[src/rtl/bit_stuff_pkg.sv]
// Shared types and helpers for the bit_stuff_stream block.
package bit_stuff_pkg;

  typedef enum logic {
    PASS  = 1'b0,
    STUFF = 1'b1
  } stuff_state_t;

  localparam int DEFAULT_STUFF_LEN = 6;

  // Run counter must be able to hold the value STUFF_LEN itself.
  function automatic int run_w(input int len);
    return $clog2(len + 1);
  endfunction

endpackage

[src/rtl/sat_counter.sv]
// Saturating up-counter with synchronous clear; clear wins over increment.
module sat_counter #(
  parameter int W = 16
) (
  input  logic         clk,
  input  logic         rst_n,
  input  logic         clr,
  input  logic         inc,
  output logic [W-1:0] cnt
);

  // NOTE: sequential state uses non-blocking assignments so every flop samples pre-edge values.
  always_ff @(posedge clk or negedge rst_n) begin
    if (!rst_n) begin
      cnt <= '0;
    end else if (clr) begin
      cnt <= '0;
    end else if (inc && (cnt != {W{1'b1}})) begin
      cnt <= cnt + 1'b1;
    end
  end

endmodule

[src/rtl/bit_stuff_stream.sv]
// Streaming bit stuffer: inserts a 0 after every STUFF_LEN consecutive 1s per packet.
// Optional NRZI line coding of out_bit when BIT_STUFF_NRZI_EN is defined.
module bit_stuff_stream
  import bit_stuff_pkg::*;
#(
  parameter int STUFF_LEN = DEFAULT_STUFF_LEN,
  parameter int STAT_W    = 16
) (
  input  logic              clk,
  input  logic              rst_L,
  input  logic              in_valid,
  output logic              in_ready,
  input  logic              in_bit,
  input  logic              in_last,
  output logic              out_valid,
  input  logic              out_ready,
  output logic              out_bit,
  output logic              out_last,
  output logic              out_stuffed,
  output logic [STAT_W-1:0] stuff_cnt,
  input  logic              stat_clr
);

  localparam int RUN_W = run_w(STUFF_LEN);

  stuff_state_t     state;
  logic [RUN_W-1:0] run_cnt;
  logic             data_bit;
  logic             stuff_last;
  logic             out_free;
  logic             accept;
  logic             hit;
  logic             stuff_load;

  assign out_free   = !out_valid || out_ready;
  assign in_ready   = (state == PASS) && out_free;
  assign accept     = in_valid && in_ready;
  assign hit        = in_bit && ((run_cnt + RUN_W'(1)) == RUN_W'(STUFF_LEN));
  assign stuff_load = (state == STUFF) && out_free;

  always_ff @(posedge clk or negedge rst_L) begin
    if (!rst_L) begin
      state       <= PASS;
      run_cnt     <= '0;
      out_valid   <= 1'b0;
      data_bit    <= 1'b0;
      out_last    <= 1'b0;
      out_stuffed <= 1'b0;
      stuff_last  <= 1'b0;
    end else if (accept) begin
      out_valid   <= 1'b1;
      data_bit    <= in_bit;
      out_stuffed <= 1'b0;
      if (hit) begin
        // The packet end migrates onto the stuff bit that follows.
        state      <= STUFF;
        out_last   <= 1'b0;
        stuff_last <= in_last;
        run_cnt    <= in_last ? '0 : RUN_W'(STUFF_LEN);
      end else begin
        out_last <= in_last;
        run_cnt  <= (in_last || !in_bit) ? '0 : run_cnt + RUN_W'(1);
      end
    end else if (stuff_load) begin
      state       <= PASS;
      run_cnt     <= '0;
      out_valid   <= 1'b1;
      data_bit    <= 1'b0;
      out_stuffed <= 1'b1;
      out_last    <= stuff_last;
    end else if (out_valid && out_ready) begin
      out_valid <= 1'b0;
    end
  end

`ifdef BIT_STUFF_NRZI_EN
  // line_lvl is the level left on the wire by the last transferred bit.
  logic line_lvl;

  always_ff @(posedge clk or negedge rst_L) begin
    if (!rst_L) begin
      line_lvl <= 1'b1;
    end else if (out_valid && out_ready && !data_bit) begin
      line_lvl <= ~line_lvl;
    end
  end

  assign out_bit = data_bit ? line_lvl : ~line_lvl;
`else
  assign out_bit = data_bit;
`endif

  sat_counter #(
    .W(STAT_W)
  ) u_stat (
    .clk  (clk),
    .rst_n(rst_L),
    .clr  (stat_clr),
    .inc  (stuff_load),
    .cnt  (stuff_cnt)
  );

endmodule
[config.mk]
export PLATFORM = asap7
export DESIGN_NAME = bit_stuff_stream
export DESIGN_NICKNAME = d
export VERILOG_FILES = /design/src/rtl/bit_stuff_pkg.sv /design/src/rtl/sat_counter.sv /design/src/rtl/bit_stuff_stream.sv
export SDC_FILE = /design/constraint.sdc
export NUM_CORES = 1
export LEC_CHECK = 0
export BUFFER_PORTS_ARGS = -buffer_cell BUFx2_ASAP7_75t_R
export CAP_MARGIN = 20
export CORE_MARGIN = 1
export CORE_UTILIZATION = 55
export CORNER = BC
export CTS_CLUSTER_SIZE = 40
export DETAILED_ROUTE_END_ITERATION = 8
export GPL_TIMING_DRIVEN = 0
export MAX_ROUTING_LAYER = M5
export PLACE_DENSITY = 0.8
export SLEW_MARGIN = 15
export SYNTH_ARGS = -nofsm -noshare
export SYNTH_HDL_FRONTEND = slang
export SYNTH_SLANG_ARGS = --single-unit
[constraint.sdc]
# times in ps, capacitances in fF
create_clock -name clk -period 247 [get_ports clk]
set_input_delay 24.7 -clock clk [delete_from_list [all_inputs] [get_ports clk]]
set_output_delay 24.7 -clock clk [all_outputs]
set_load 0.5 [all_outputs]
==> impl_summary.log, run 1 <==
INFO  metric run_status = complete, no violations
INFO  metric post_route_cells_drive_above_1_share = 0.3088
INFO  metric drt_pass1_iterations = 2
INFO  metric placementRows = 22
INFO  metric clk_pin_slew_worst_paths = 35 ps
INFO  metric viasPerCell = roughly 6.4
INFO  metric cts_setup_buffers = 0
INFO  metric synth_cell_type_count = 30
INFO  metric combinational_fraction_of_design_power = 0.156
INFO  metric stdcell_area = around 26 um^2
INFO  metric min_period_over_period = 0.8160
INFO  metric dp_hpwl = 309 um
INFO  metric design.portCount = 28
INFO  metric kind_of_start_point_of_the_critical_path = flip-flop
INFO  metric postSynthCellCount = 147
INFO  metric htree_num_levels = 1
INFO  metric postSynth.asyncResetShare = 1.000
INFO  metric drt-wirelength-per-cell = roughly 1.6 um
INFO  metric post_detailed_placement_cell_area = approximately 25 um^2
INFO  metric grt_remaining_overflow = 0
INFO  metric cts_root_buffer = BUFx2_ASAP7_75t_R
INFO  metric timing_worst_slew_pin_value = 82.83 ps
INFO  metric clock_path_buffers = 2
INFO  metric fraction_of_power_spent_switching_nets = 0.3623
INFO  metric setup_repair_after_global_routing_missed_its_margin = no
INFO  metric setup_ws = between 40 and 50 ps
INFO  metric synth-seq-area-share = 0.4536
INFO  metric utilization = 0.7076
INFO  metric antenna_cells = 0
INFO  metric post_synth_main_area_contributors = DFFASRHQNx1_ASAP7_75t_R, INVx1_ASAP7_75t_R, AO21x1_ASAP7_75t_R
INFO  metric cts.sink_count = 25
INFO  metric power.switching = 71.47 uW
INFO  metric number_of_nets_in_the_layout = 212
INFO  metric syn2layout_area_growth = 22.75%
INFO  metric drtAntennaViolNets = 0
INFO  metric route.detailed.drc = 0
INFO  metric max_freq = 4.961 GHz
INFO  metric detail_route.wirelength = 407 um
INFO  metric gr-usage-all-layers = 0.09914
INFO  metric synth_largest_area_cell = DFFASRHQNx1_ASAP7_75t_R
INFO  metric worstPathMaxFanout = 9
INFO  metric dr_total_vias = 1,598
INFO  metric synth_commonest_cells = INVx1_ASAP7_75t_R, DFFASRHQNx1_ASAP7_75t_R, AO21x1_ASAP7_75t_R
INFO  metric leakage_dissipation = roughly 12 nW
INFO  metric p_seq_frac = 0.489
INFO  metric setup.worst_path.end_class = flip-flop
INFO  metric drt-initial-drc-count = 34
INFO  metric grt_start_max_net_pins = 26
INFO  metric tritoncts.num_buffers = 3
INFO  metric period_needed = 201.6 ps
INFO  metric timing.max_cap.violations = 0
INFO  metric cp.required = 271 ps
INFO  metric intPower = 125.8 uW
INFO  metric min_path_type = input pin to flip-flop
INFO  metric crit_arrival = 226 ps
INFO  metric tritoncts = built
INFO  metric die_y = 8.163 um
INFO  metric fp.dieW = 8.163 um
INFO  metric port_buffers = 26
INFO  metric timing.setup.tns = 0 ps
INFO  metric routed_length_on_m3 = 220 um
INFO  metric floorplan.die_area = 66.63 um^2
INFO  metric worst_clock_skew = 4.210 ps
INFO  metric synth.yosys.warnings = 1
INFO  metric core_region_area = 36.25 um^2
INFO  metric vdd_drop_max = between 0.002 and 0.003 V
INFO  metric floorplan.initialDensity = 0.5764
INFO  metric synthMostInstantiatedCell = INVx1_ASAP7_75t_R
INFO  metric timing.final.max_slew_violations = 0
INFO  metric synth_seq_cells = 25
INFO  metric first_global_vias = 1,460
INFO  metric share_of_total_power_in_the_clock_network = 0.356
INFO  metric gp_congestion = roughly 0.55
INFO  metric insertion_delay = 39 ps
INFO  metric power-per-cell-area = 7691 mW/mm^2
INFO  metric post-synth-top-area-fraction = 0.4536
INFO  metric setup-violations-final = 0
INFO  metric type_of_the_worst_setup_path = flip-flop to flip-flop
INFO  metric syn-mean-instance-area = 0.1421 um^2
INFO  metric route.m4.wl = 22 um
INFO  metric routedLengthm2 = 147 um
INFO  metric hold_violations = 0
INFO  metric synth-main-ff-cell = DFFASRHQNx1_ASAP7_75t_R
INFO  metric filler_cell_count = 181
INFO  metric relative_max_transition_margin = 0.7411
INFO  metric mappedNetlistArea = 20.89 um^2
INFO  metric wire_length_of_the_first_global_routing_pass = between 600 and 700 um
INFO  metric worst_slack_placed = 55.95 ps
## logic make-up after synthesis
logic type,Yosys count,share of synthesized area
buffers and inverters,33,0.08095
AND/OR/NAND/NOR,51,0.2442
other,1,0.002094
flip-flops,25,0.4536
AO/OA/AOI/OAI,37,0.2191
## final timing paths
| check | startpoint | endpoint | slack, ps | depth (start not counted) |
|---|---|---|---|---|
| min in group asynchronous | rst_L | u_stat.cnt[12]$_DFFE_PN0P_ | 4 | 2 |
| min | in_valid | out_valid$_DFFE_PN0P_ | 3 | 2 |
| max in group asynchronous | rst_L | out_bit$_DFFE_PN0P_ | 222 | 2 |
| max reg2reg | u_stat.cnt[8]$_DFFE_PN0P_ | u_stat.cnt[0]$_DFFE_PN0P_ | 45 | 5 |
| min reg2reg | u_stat.cnt[13]$_DFFE_PN0P_ | u_stat.cnt[13]$_DFFE_PN0P_ | 45 | 1 |
| max | u_stat.cnt[8]$_DFFE_PN0P_ | u_stat.cnt[0]$_DFFE_PN0P_ | 45 | 5 |
## metrics by stage
step / power, mW / std cells / hold slack (ps)
after floorplan: 0.1185 / 171 / 7.797
after global placement: 0.1284 / 241 / 39.11
after detailed placement: 0.1287 / 241 / 39.14
after CTS: 0.1976 / 248 / 2.384
after global routing: 0.2023 / 248 / 1.155
final: 0.1973 / 248 / 2.618
## layout make-up
cell class	instances	area [um^2]	share of cell area
Timing Repair Buffer	29	2.114	0.08243
Multi-Input combinational cell	88	9.681	0.3775
Sequential cell	25	9.477	0.3695
Tap cell	44	1.283	0.05003
Buffer	4	0.4228	0.01649
Clock inverter	1	0.08748	0.003411
Inverter	29	1.268	0.04946
Clock buffer	3	0.2187	0.008528
Tie cell	25	1.094	0.04264
## layer usage
metal,part of all wire,global-route usage,up-vias
M6,0,-,0
M2,0.36,0.1528,899
M1,-,-,604
M5,0.039,0.02664,0
M3,0.54,0.1688,78
M7,0,-,-
M4,0.054,0.01981,17
## state kept, by name, indices dropped and copies added (netlist names)
register	flops
run_cnt	3
out_stuffed	1
out_last	1
u_stat.cnt	16
stuff_last	1
out_valid	1
out_bit	1
state	1
## power groups by stage
stage	combinational (mW)	sequential (mW)	clock (mW)
floorplan	0.0194	0.0991	0
global placement	0.0291	0.0993	0
detailed placement	0.0293	0.0994	0
CTS	0.0304	0.0964	0.0708
global route	0.0323	0.0965	0.0736
finish	0.0307	0.0964	0.0701
## worst max-delay path, cell delays in order, from the launching register on
cell and delay, ps:
DFFASRHQNx1_ASAP7_75t_R 62, OR4x2_ASAP7_75t_R 43, OR3x1_ASAP7_75t_R 25, BUFx4f_ASAP7_75t_R 18, OA211x2_ASAP7_75t_R 25, AOI211x1_ASAP7_75t_R 12
## cells in the final DEF, fill, tap and decap left out, drive strengths merged, types with 4 or more instances in the layout
cell type,netlist,routed
BUF,4,36
OA211,6,6
DFFASRHQN,25,25
AO21,10,10
INV,29,30
NOR3,4,4
OR4,7,7
OA21,6,6
AOI211,4,4
AND2,5,5
TIEHI,1,25
NOR2,7,7
AND3,7,7
OR3,8,8
## timing repair
item | CTS | global route
endpoints found under the setup margin | 0 | 0
hold buffers | 3 | 0
hold endpoints to repair | 34 | 0
resized for setup | 0 | 0
Power figures use the tool's default switching activity.
==> run 2, diff against run 1 <==
==> constraint.sdc (replaced) <==
# times in ps, capacitances in fF
create_clock -name clk -period 195 [get_ports clk]
set_input_delay 19.5 -clock clk [delete_from_list [all_inputs] [get_ports clk]]
set_output_delay 19.5 -clock clk [all_outputs]
set_load 0.5 [all_outputs]
==> impl_summary.log, run 2 (synthesis results as in run 1) <==
INFO  metric post_route_cells_drive_above_1_share = 0.3502 (+0.04141)
INFO  metric insertion_delay = 38 ps (about the same)
INFO  metric tritoncts.num_buffers = 3 (unchanged)
INFO  metric routedLengthm2 = 146 um (-0.68%)
INFO  metric timing.setup.tns = 0 ps (unchanged)
INFO  metric period_needed = 193.2 ps (-8.396 ps)
INFO  metric type_of_the_worst_setup_path = flip-flop to flip-flop
INFO  metric power.switching = 90.87 uW (+27%)
INFO  metric regToRegEndpoint = u_stat.cnt[12]$_DFFE_PN0P_
INFO  metric placementRows = 22 (unchanged)
INFO  metric core_region_area = 36.25 um^2 (unchanged)
INFO  metric max_freq = 5.177 GHz (+4.3%)
INFO  metric syn2layout_area_growth = 27.91%
INFO  metric fp.dieW = 8.163 um (unchanged)
INFO  metric cts_resized = 0 (unchanged)
INFO  metric antenna_cells = 0 (unchanged)
INFO  metric cts.sink_count = 25 (unchanged)
INFO  metric grt_remaining_overflow = 0 (unchanged)
INFO  metric gp_congestion = 0.5522 (unchanged)
INFO  metric kind_of_start_point_of_the_critical_path = flip-flop
INFO  metric detail_route.wirelength = 414 um (+1.7%)
INFO  metric setup.worst_path.end_class = flip-flop
INFO  metric cp-startpoint = u_stat.cnt[2]$_DFFE_PN0P_
INFO  metric setup_repair_after_global_routing_missed_its_margin = no
INFO  metric layout.cells.most_common = BUFx2_ASAP7_75t_R
INFO  metric crit_arrival = 230 ps (+4 ps)
INFO  metric drt_pass1_iterations = 3 (+1)
INFO  metric wire_length_of_the_first_global_routing_pass = 659 um (+1.1%)
INFO  metric routed_length_on_m3 = 224 um (+1.8%)
INFO  metric route.m4.wl = 26 um (+18%)
INFO  metric port_buffers = 26 (unchanged)
INFO  metric largest_register_ffs = 16 (unchanged)
INFO  metric multi_input_area = 9.681 um^2 (unchanged)
INFO  metric relative_max_transition_margin = 0.7783 (+0.03714)
INFO  metric first_global_vias = 1,474 (+0.96%)
INFO  metric reg2regPathDepth = 4 (-1)
INFO  metric fraction_of_power_spent_switching_nets = 0.3613 (-0.001080)
INFO  metric drt-wirelength-per-cell = 1.586 um (-3.3%)
INFO  metric timing.max_cap.violations = 0 (unchanged)
INFO  metric run_status = complete, no violations
INFO  metric clock_path_buffers = 2 (unchanged)
INFO  metric combinational_fraction_of_design_power = 0.162 (+0.006)
INFO  metric floorplan.die_area = 66.63 um^2 (unchanged)
INFO  metric share_of_total_power_in_the_clock_network = 0.353 (-0.003)
INFO  metric m3_usage = 0.1707 (+0.001918)
INFO  metric intPower = 160.7 uW (+28%)
INFO  metric register_area = 9.477 um^2 (unchanged)
INFO  metric grtUsagem2 = 0.1550 (+0.002271)
INFO  metric floorplan.initialDensity = 0.5764 (unchanged)
INFO  metric timing.final.max_slew_violations = 0 (unchanged)
INFO  metric setup-violations-final = 0 (unchanged)
INFO  metric drtAntennaViolNets = 0 (unchanged)
INFO  metric cp.required = 232 ps (-39 ps)
INFO  metric critical_path.endpoint = u_stat.cnt[12]$_DFFE_PN0P_
INFO  metric dp_hpwl = 309 um (unchanged)
INFO  metric number_of_nets_in_the_layout = 225 (+6.1%)
INFO  metric hold_violations = 0 (unchanged)
INFO  metric design.portCount = 28 (unchanged)
INFO  metric leakage_dissipation = 13.24 nW (+14%)
INFO  metric die_y = 8.163 um (unchanged)
INFO  metric dr_total_vias = 1,641 (+2.7%)
INFO  metric tritoncts = built
INFO  metric power-per-cell-area = 9412 mW/mm^2 (+22%)
INFO  metric filler_cell_count = 176 (-2.8%)
INFO  metric worstPathMaxFanout = 6 (-3)
INFO  metric viasPerCell = 6.287 (-2.4%)
INFO  metric route.detailed.drc = 0 (unchanged)
INFO  metric min_period_over_period = 0.9906 (+0.1745)
INFO  metric drt-initial-drc-count = 16 (-53%)
INFO  metric vdd_drop_max = 0.003432 V (+27%)
INFO  metric grt_start_max_net_pins = 22 (-15%)
INFO  metric timing_worst_slew_pin_value = 70.95 ps (-11.88 ps)
INFO  metric largest_register = u_stat.cnt
INFO  metric rrSetupSlack = 2 ps (-44 ps)
INFO  metric gr-usage-all-layers = 0.1003 (+0.001143)
INFO  metric global_route.peak_usage_layer = M3
INFO  metric final_cells = 261 (+5.2%)
INFO  metric cell_count_post_placement = 241 (unchanged)
INFO  metric worst_r2r_startpoint = u_stat.cnt[2]$_DFFE_PN0P_
INFO  metric most_frequent_cells_in_the_layout = BUFx2_ASAP7_75t_R, INVx1_ASAP7_75t_R, DFFASRHQNx1_ASAP7_75t_R, TIEHIx1_ASAP7_75t_R
INFO  metric cts_root_buffer = BUFx2_ASAP7_75t_R
INFO  metric worst_clock_skew = 3.769 ps (-0.4403 ps)
INFO  metric grt_util_m4 = 0.01981 (unchanged)
INFO  metric largestRegisters = u_stat.cnt (16), run_cnt (3)
INFO  metric p_seq_frac = 0.485 (-0.004)
INFO  metric htree_num_levels = 1 (unchanged)
INFO  metric clk_pin_slew_worst_paths = 33 ps (-2 ps)
INFO  metric min_path_type = input pin to flip-flop
==> run 2: cell types whose count changed in the layout (fill, tap and decap cells not counted), sizes merged <==
| cell | delta |
|---|---|
| BUF | +13 |
==> run 2: area by class of cell <==
type                    instances  area share
plain buffers                   4     0.01582
clock buffers                   3    0.008183
clock inverters                 1    0.003273
inverters                      29     0.04746
multi-input cells              88      0.3622
flip-flops and latches         25      0.3546
well taps                      44     0.04801
tie cells                      25     0.04092
repair buffers                 42      0.1195
==> run 2: per-layer routing <==
layer / vias to the layer above / part of all wire
M6: 0 / 0
M7: - / 0
M1: 630 / -
M5: 0 / 0.041
M3: 91 / 0.54
M4: 17 / 0.063
M2: 903 / 0.35
==> run 2: worst max-delay path, cell delays in order, from the launching register on <==
cell,delay (ps)
DFFASRHQNx1_ASAP7_75t_R,59
OR5x1_ASAP7_75t_R,42
OR3x2_ASAP7_75t_R,35
OR3x1_ASAP7_75t_R,27
OA211x2_ASAP7_75t_R,27
==> run 2: worst min-delay path by stage <==
stage	to	startpoint	cells past startpoint	slack [ps]
4_1_cts	u_stat.cnt[15]$_DFFE_PN0P_	stat_clr	3	0.6
6_report	u_stat.cnt[15]$_DFFE_PN0P_	stat_clr	3	1
3_5_place_dp	u_stat.cnt[15]$_DFFE_PN0P_	stat_clr	2	34
3_3_place_gp	u_stat.cnt[15]$_DFFE_PN0P_	stat_clr	2	34
5_1_grt	u_stat.cnt[15]$_DFFE_PN0P_	stat_clr	3	0.3
2_1_floorplan	out_bit$_DFFE_PN0P_	rst_L	0	3
==> run 2: timing repair <==
item,4_1_cts,5_1_grt
endpoints found under the setup margin,4,5
hold buffers,7,0
setup buffers,1,8
hold endpoints to repair,36,0
==> run 2: power by group through the flow <==
stage	sequential, mW	clock, mW	combinational, mW
floorplan	0.126	0	0.0246
global placement	0.126	0	0.0368
detailed placement	0.126	0	0.0371
CTS	0.122	0.0897	0.0403
global route	0.122	0.0932	0.0427
finish	0.122	0.0888	0.0406
==> run 2: stage by stage <==
step | total power [mW] | worst slack [ps] | cell area (um^2) | hold slack [ps] | utilization
after floorplan | 0.1501 | 14.02 | 21.94 | 2.597 | -
after global placement | 0.1626 | 4.951 | 25.12 | 33.91 | 0.6931
after detailed placement | 0.1630 | 3.954 | 25.12 | 33.94 | 0.6931
after CTS | 0.2520 | 1.781 | 26.03 | 0.5809 | 0.7180
after global routing | 0.2581 | 0.4254 | 26.73 | 0.2901 | 0.7373
final | 0.2515 | 1.839 | 26.73 | 1.414 | 0.7373
==> run 3, diff against run 2 <==
--- a/config.mk
+++ b/config.mk
@@ -7,14 +7,16 @@
 export LEC_CHECK = 0
 export BUFFER_PORTS_ARGS = -buffer_cell BUFx2_ASAP7_75t_R
 export CAP_MARGIN = 20
+export CELL_PAD_IN_SITES_DETAIL_PLACEMENT = 1
+export CELL_PAD_IN_SITES_GLOBAL_PLACEMENT = 1
 export CORE_MARGIN = 1
-export CORE_UTILIZATION = 55
+export CORE_UTILIZATION = 45
 export CORNER = BC
 export CTS_CLUSTER_SIZE = 40
 export DETAILED_ROUTE_END_ITERATION = 8
 export GPL_TIMING_DRIVEN = 0
 export MAX_ROUTING_LAYER = M5
-export PLACE_DENSITY = 0.8
+export PLACE_DENSITY_LB_ADDON = 0.1
 export SLEW_MARGIN = 15
 export SYNTH_ARGS = -nofsm -noshare
 export SYNTH_HDL_FRONTEND = slang
==> impl_summary.log, run 3 (synthesis results as in run 1) <==
INFO  metric run_status = finished with violations
INFO  metric violations = negative hold slack
INFO  metric most_frequent_cells_in_the_layout = BUFx2_ASAP7_75t_R, INVx1_ASAP7_75t_R, DFFASRHQNx1_ASAP7_75t_R, TIEHIx1_ASAP7_75t_R, AO21x1_ASAP7_75t_R
INFO  metric cp.required = 230 ps (about the same)
INFO  metric tritoncts.num_buffers = 3 (unchanged)
INFO  metric largest_register = u_stat.cnt
INFO  metric worst_r2r_startpoint = u_stat.cnt[0]$_DFFE_PN0P_
INFO  metric antenna_cells = 0 (unchanged)
INFO  metric cts_root_buffer = BUFx2_ASAP7_75t_R
INFO  metric timing.setup.tns = 0 ps (unchanged)
INFO  metric design.portCount = 28 (unchanged)
INFO  metric leakage_dissipation = 12.97 nW (-2.0%)
INFO  metric drt-wirelength-per-cell = 1.817 um (+15%)
INFO  metric crit_arrival = 227 ps (-3 ps)
INFO  metric hold-worst-slack = -0.7899 ps (-2.204 ps)
INFO  metric relative_max_transition_margin = 0.7344 (-0.04391)
INFO  metric worst_slack_placed = 3.776 ps (-0.1781 ps)
INFO  metric type_of_the_worst_setup_path = flip-flop to flip-flop
INFO  metric drt-initial-drc-count = 42 (+26)
INFO  metric viasPerCell = 6.256 (-0.50%)
INFO  metric kind_of_start_point_of_the_critical_path = flip-flop
INFO  metric power.switching = 88.13 uW (-3.0%)
INFO  metric number_of_nets_in_the_layout = 222 (-1.3%)
INFO  metric grt_remaining_overflow = 0 (unchanged)
INFO  metric core_region_area = 43.74 um^2 (+21%)
INFO  metric detail_route.wirelength = 476 um (+15%)
INFO  metric setup.worst_path.end_class = flip-flop
INFO  metric share_of_total_power_in_the_clock_network = 0.353 (about the same)
INFO  metric hold_violations = 2 (+2)
INFO  metric port_buffers = 26 (unchanged)
INFO  metric htree_num_levels = 1 (unchanged)
INFO  metric timing.final.max_slew_violations = 0 (unchanged)
INFO  metric clk_pin_slew_worst_paths = 33 ps (about the same)
INFO  metric fp.dieW = 8.813 um (+8.0%)
INFO  metric layout.cells.most_common = BUFx2_ASAP7_75t_R
INFO  metric setup-violations-final = 0 (unchanged)
INFO  metric post_detailed_placement_cell_area = 25.24 um^2 (+0.46%)
INFO  metric die_y = 8.813 um (+8.0%)
INFO  metric route.detailed.drc = 0 (unchanged)
INFO  metric floorplan.die_area = 77.67 um^2 (+17%)
INFO  metric placementRows = 24 (+9.1%)
INFO  metric max_freq = 5.228 GHz (+0.98%)
INFO  metric regToRegEndpoint = u_stat.cnt[12]$_DFFE_PN0P_
INFO  metric critical_path_slowest_stage_cell = DFFASRHQNx1_ASAP7_75t_R
INFO  metric power-per-cell-area = 9437 mW/mm^2 (+0.26%)
INFO  metric vdd_drop_max = 0.002378 V (-31%)
INFO  metric critical-path-max-stage-delay = 47 ps (-12 ps)
INFO  metric min_period_over_period = 0.9809 (-0.009647)
INFO  metric dr_total_vias = 1,639 (-0.12%)
INFO  metric combinational_fraction_of_design_power = 0.161 (about the same)
INFO  metric post_route_cells_drive_above_1_share = 0.3411 (-0.009109)
INFO  metric largestRegisters = u_stat.cnt (16), run_cnt (3)
INFO  metric floorplan.initialDensity = 0.4777 (-0.09876)
INFO  metric tritoncts = built
INFO  metric rrSetupSlack = 4 ps (+2 ps)
INFO  metric utilization = 0.6080 (-0.1293)
INFO  metric gp_congestion = 0.5699 (+3.2%)
INFO  metric dp_hpwl = 351.9 um (+14%)
INFO  metric gr-usage-all-layers = 0.09893 (-0.001352)
INFO  metric drtAntennaViolNets = 0 (unchanged)
INFO  metric worst_clock_skew = 4.259 ps (+0.4898 ps)
INFO  metric largest_register_ffs = 16 (unchanged)
INFO  metric clock_path_buffers = 2 (unchanged)
INFO  metric stdcell_area = 26.59 um^2 (-0.49%)
INFO  metric wire_length_of_the_first_global_routing_pass = 759 um (+15%)
INFO  metric cts.sink_count = 25 (unchanged)
INFO  metric setup_repair_after_global_routing_missed_its_margin = no
INFO  metric fraction_of_power_spent_switching_nets = 0.3512 (-0.01011)
INFO  metric setup_ws = 3.720 ps (+1.881 ps)
INFO  metric first_global_vias = 1,643 (+11%)
INFO  metric p_seq_frac = 0.486 (about the same)
INFO  metric reg2regPathDepth = 5 (+1)
INFO  metric period_needed = 191.3 ps (-1.881 ps)
INFO  metric path_cells = BUFx6f -> OR5x1 -> OR3x2 -> OR3x1 -> OA211x2
INFO  metric drt_pass1_iterations = 4 (+1)
INFO  metric worstPathMaxFanout = 7 (+1)
INFO  metric timing_worst_slew_pin_value = 85.00 ps (+14.05 ps)
INFO  metric syn2layout_area_growth = 27.29%
INFO  metric insertion_delay = 38 ps (about the same)
INFO  metric min_path_type = input pin to async pin
INFO  metric grt_start_max_net_pins = 26 (+18%)
INFO  metric intPower = 162.8 uW (+1.4%)
INFO  metric timing.max_cap.violations = 0 (unchanged)
==> run 3: changes by cell type in the layout (fill, tap and decap cells not counted), sizes merged <==
cell	delta
BUF	-2
INV	-1
==> run 3: area by class of cell <==
cell class	count	area, um^2
Fill cell	335	17.15
Multi-Input combinational cell	88	9.681
Sequential cell	25	9.477
Timing Repair Buffer	39	2.960
Tap cell	48	1.400
Inverter	29	1.268
Tie cell	25	1.094
Buffer	4	0.4228
Clock buffer	4	0.2916
==> run 3: timing repair <==
action | 4_1_cts | 5_1_grt
hold buffers | 5 | 0
setup endpoints to repair | 3 | 3
gates resized for setup | 0 | 0
endpoints found under the hold margin | 36 | 0
setup buffers | 3 | 5
==> run 3: how the worst max path moves through the flow <==
stage,startpoint,end,cells past startpoint
global route,u_stat.cnt[0]$_DFFE_PN0P_,u_stat.cnt[12]$_DFFE_PN0P_,5
floorplan,u_stat.cnt[8]$_DFFE_PN0P_,u_stat.cnt[0]$_DFFE_PN0P_,5
detailed placement,u_stat.cnt[1]$_DFFE_PN0P_,u_stat.cnt[12]$_DFFE_PN0P_,4
CTS,u_stat.cnt[3]$_DFFE_PN0P_,u_stat.cnt[12]$_DFFE_PN0P_,4
global placement,u_stat.cnt[8]$_DFFE_PN0P_,u_stat.cnt[0]$_DFFE_PN0P_,5
finish,u_stat.cnt[0]$_DFFE_PN0P_,u_stat.cnt[12]$_DFFE_PN0P_,5
==> run 3: per-stage QoR <==
stage          instances  total power [mW]
2_1_floorplan        171            0.1501
3_3_place_gp         245            0.1630
3_5_place_dp         245            0.1639
4_1_cts              257            0.2507
5_1_grt              262            0.2581
6_report             262            0.2510
==> run 3: critical path: cells and delay by family (launching register included) <==
family	cells	cell delay, ps
and+or+nand+nor	3	94
DFF	1	47
AOI/OAI and AO/OA	1	28
buffers and inverters	1	18
==> run 3: routing by layer <==
metal	track usage	up-vias	wire, um
M1	-	624	-
M2	0.1543	912	165
M3	0.1750	86	262
M4	0.01543	17	32
M5	0.02004	0	15
M6	-	0	0
M7	-	-	0
==> run 3: power groups by stage <==
stage               combinational (mW)  sequential, mW  clock, mW
detailed placement              0.0380           0.126          0
global placement                0.0372           0.126          0
floorplan                       0.0246           0.126          0
finish                          0.0403           0.122     0.0885
CTS                             0.0403           0.122     0.0884
global route                    0.0427           0.122     0.0931
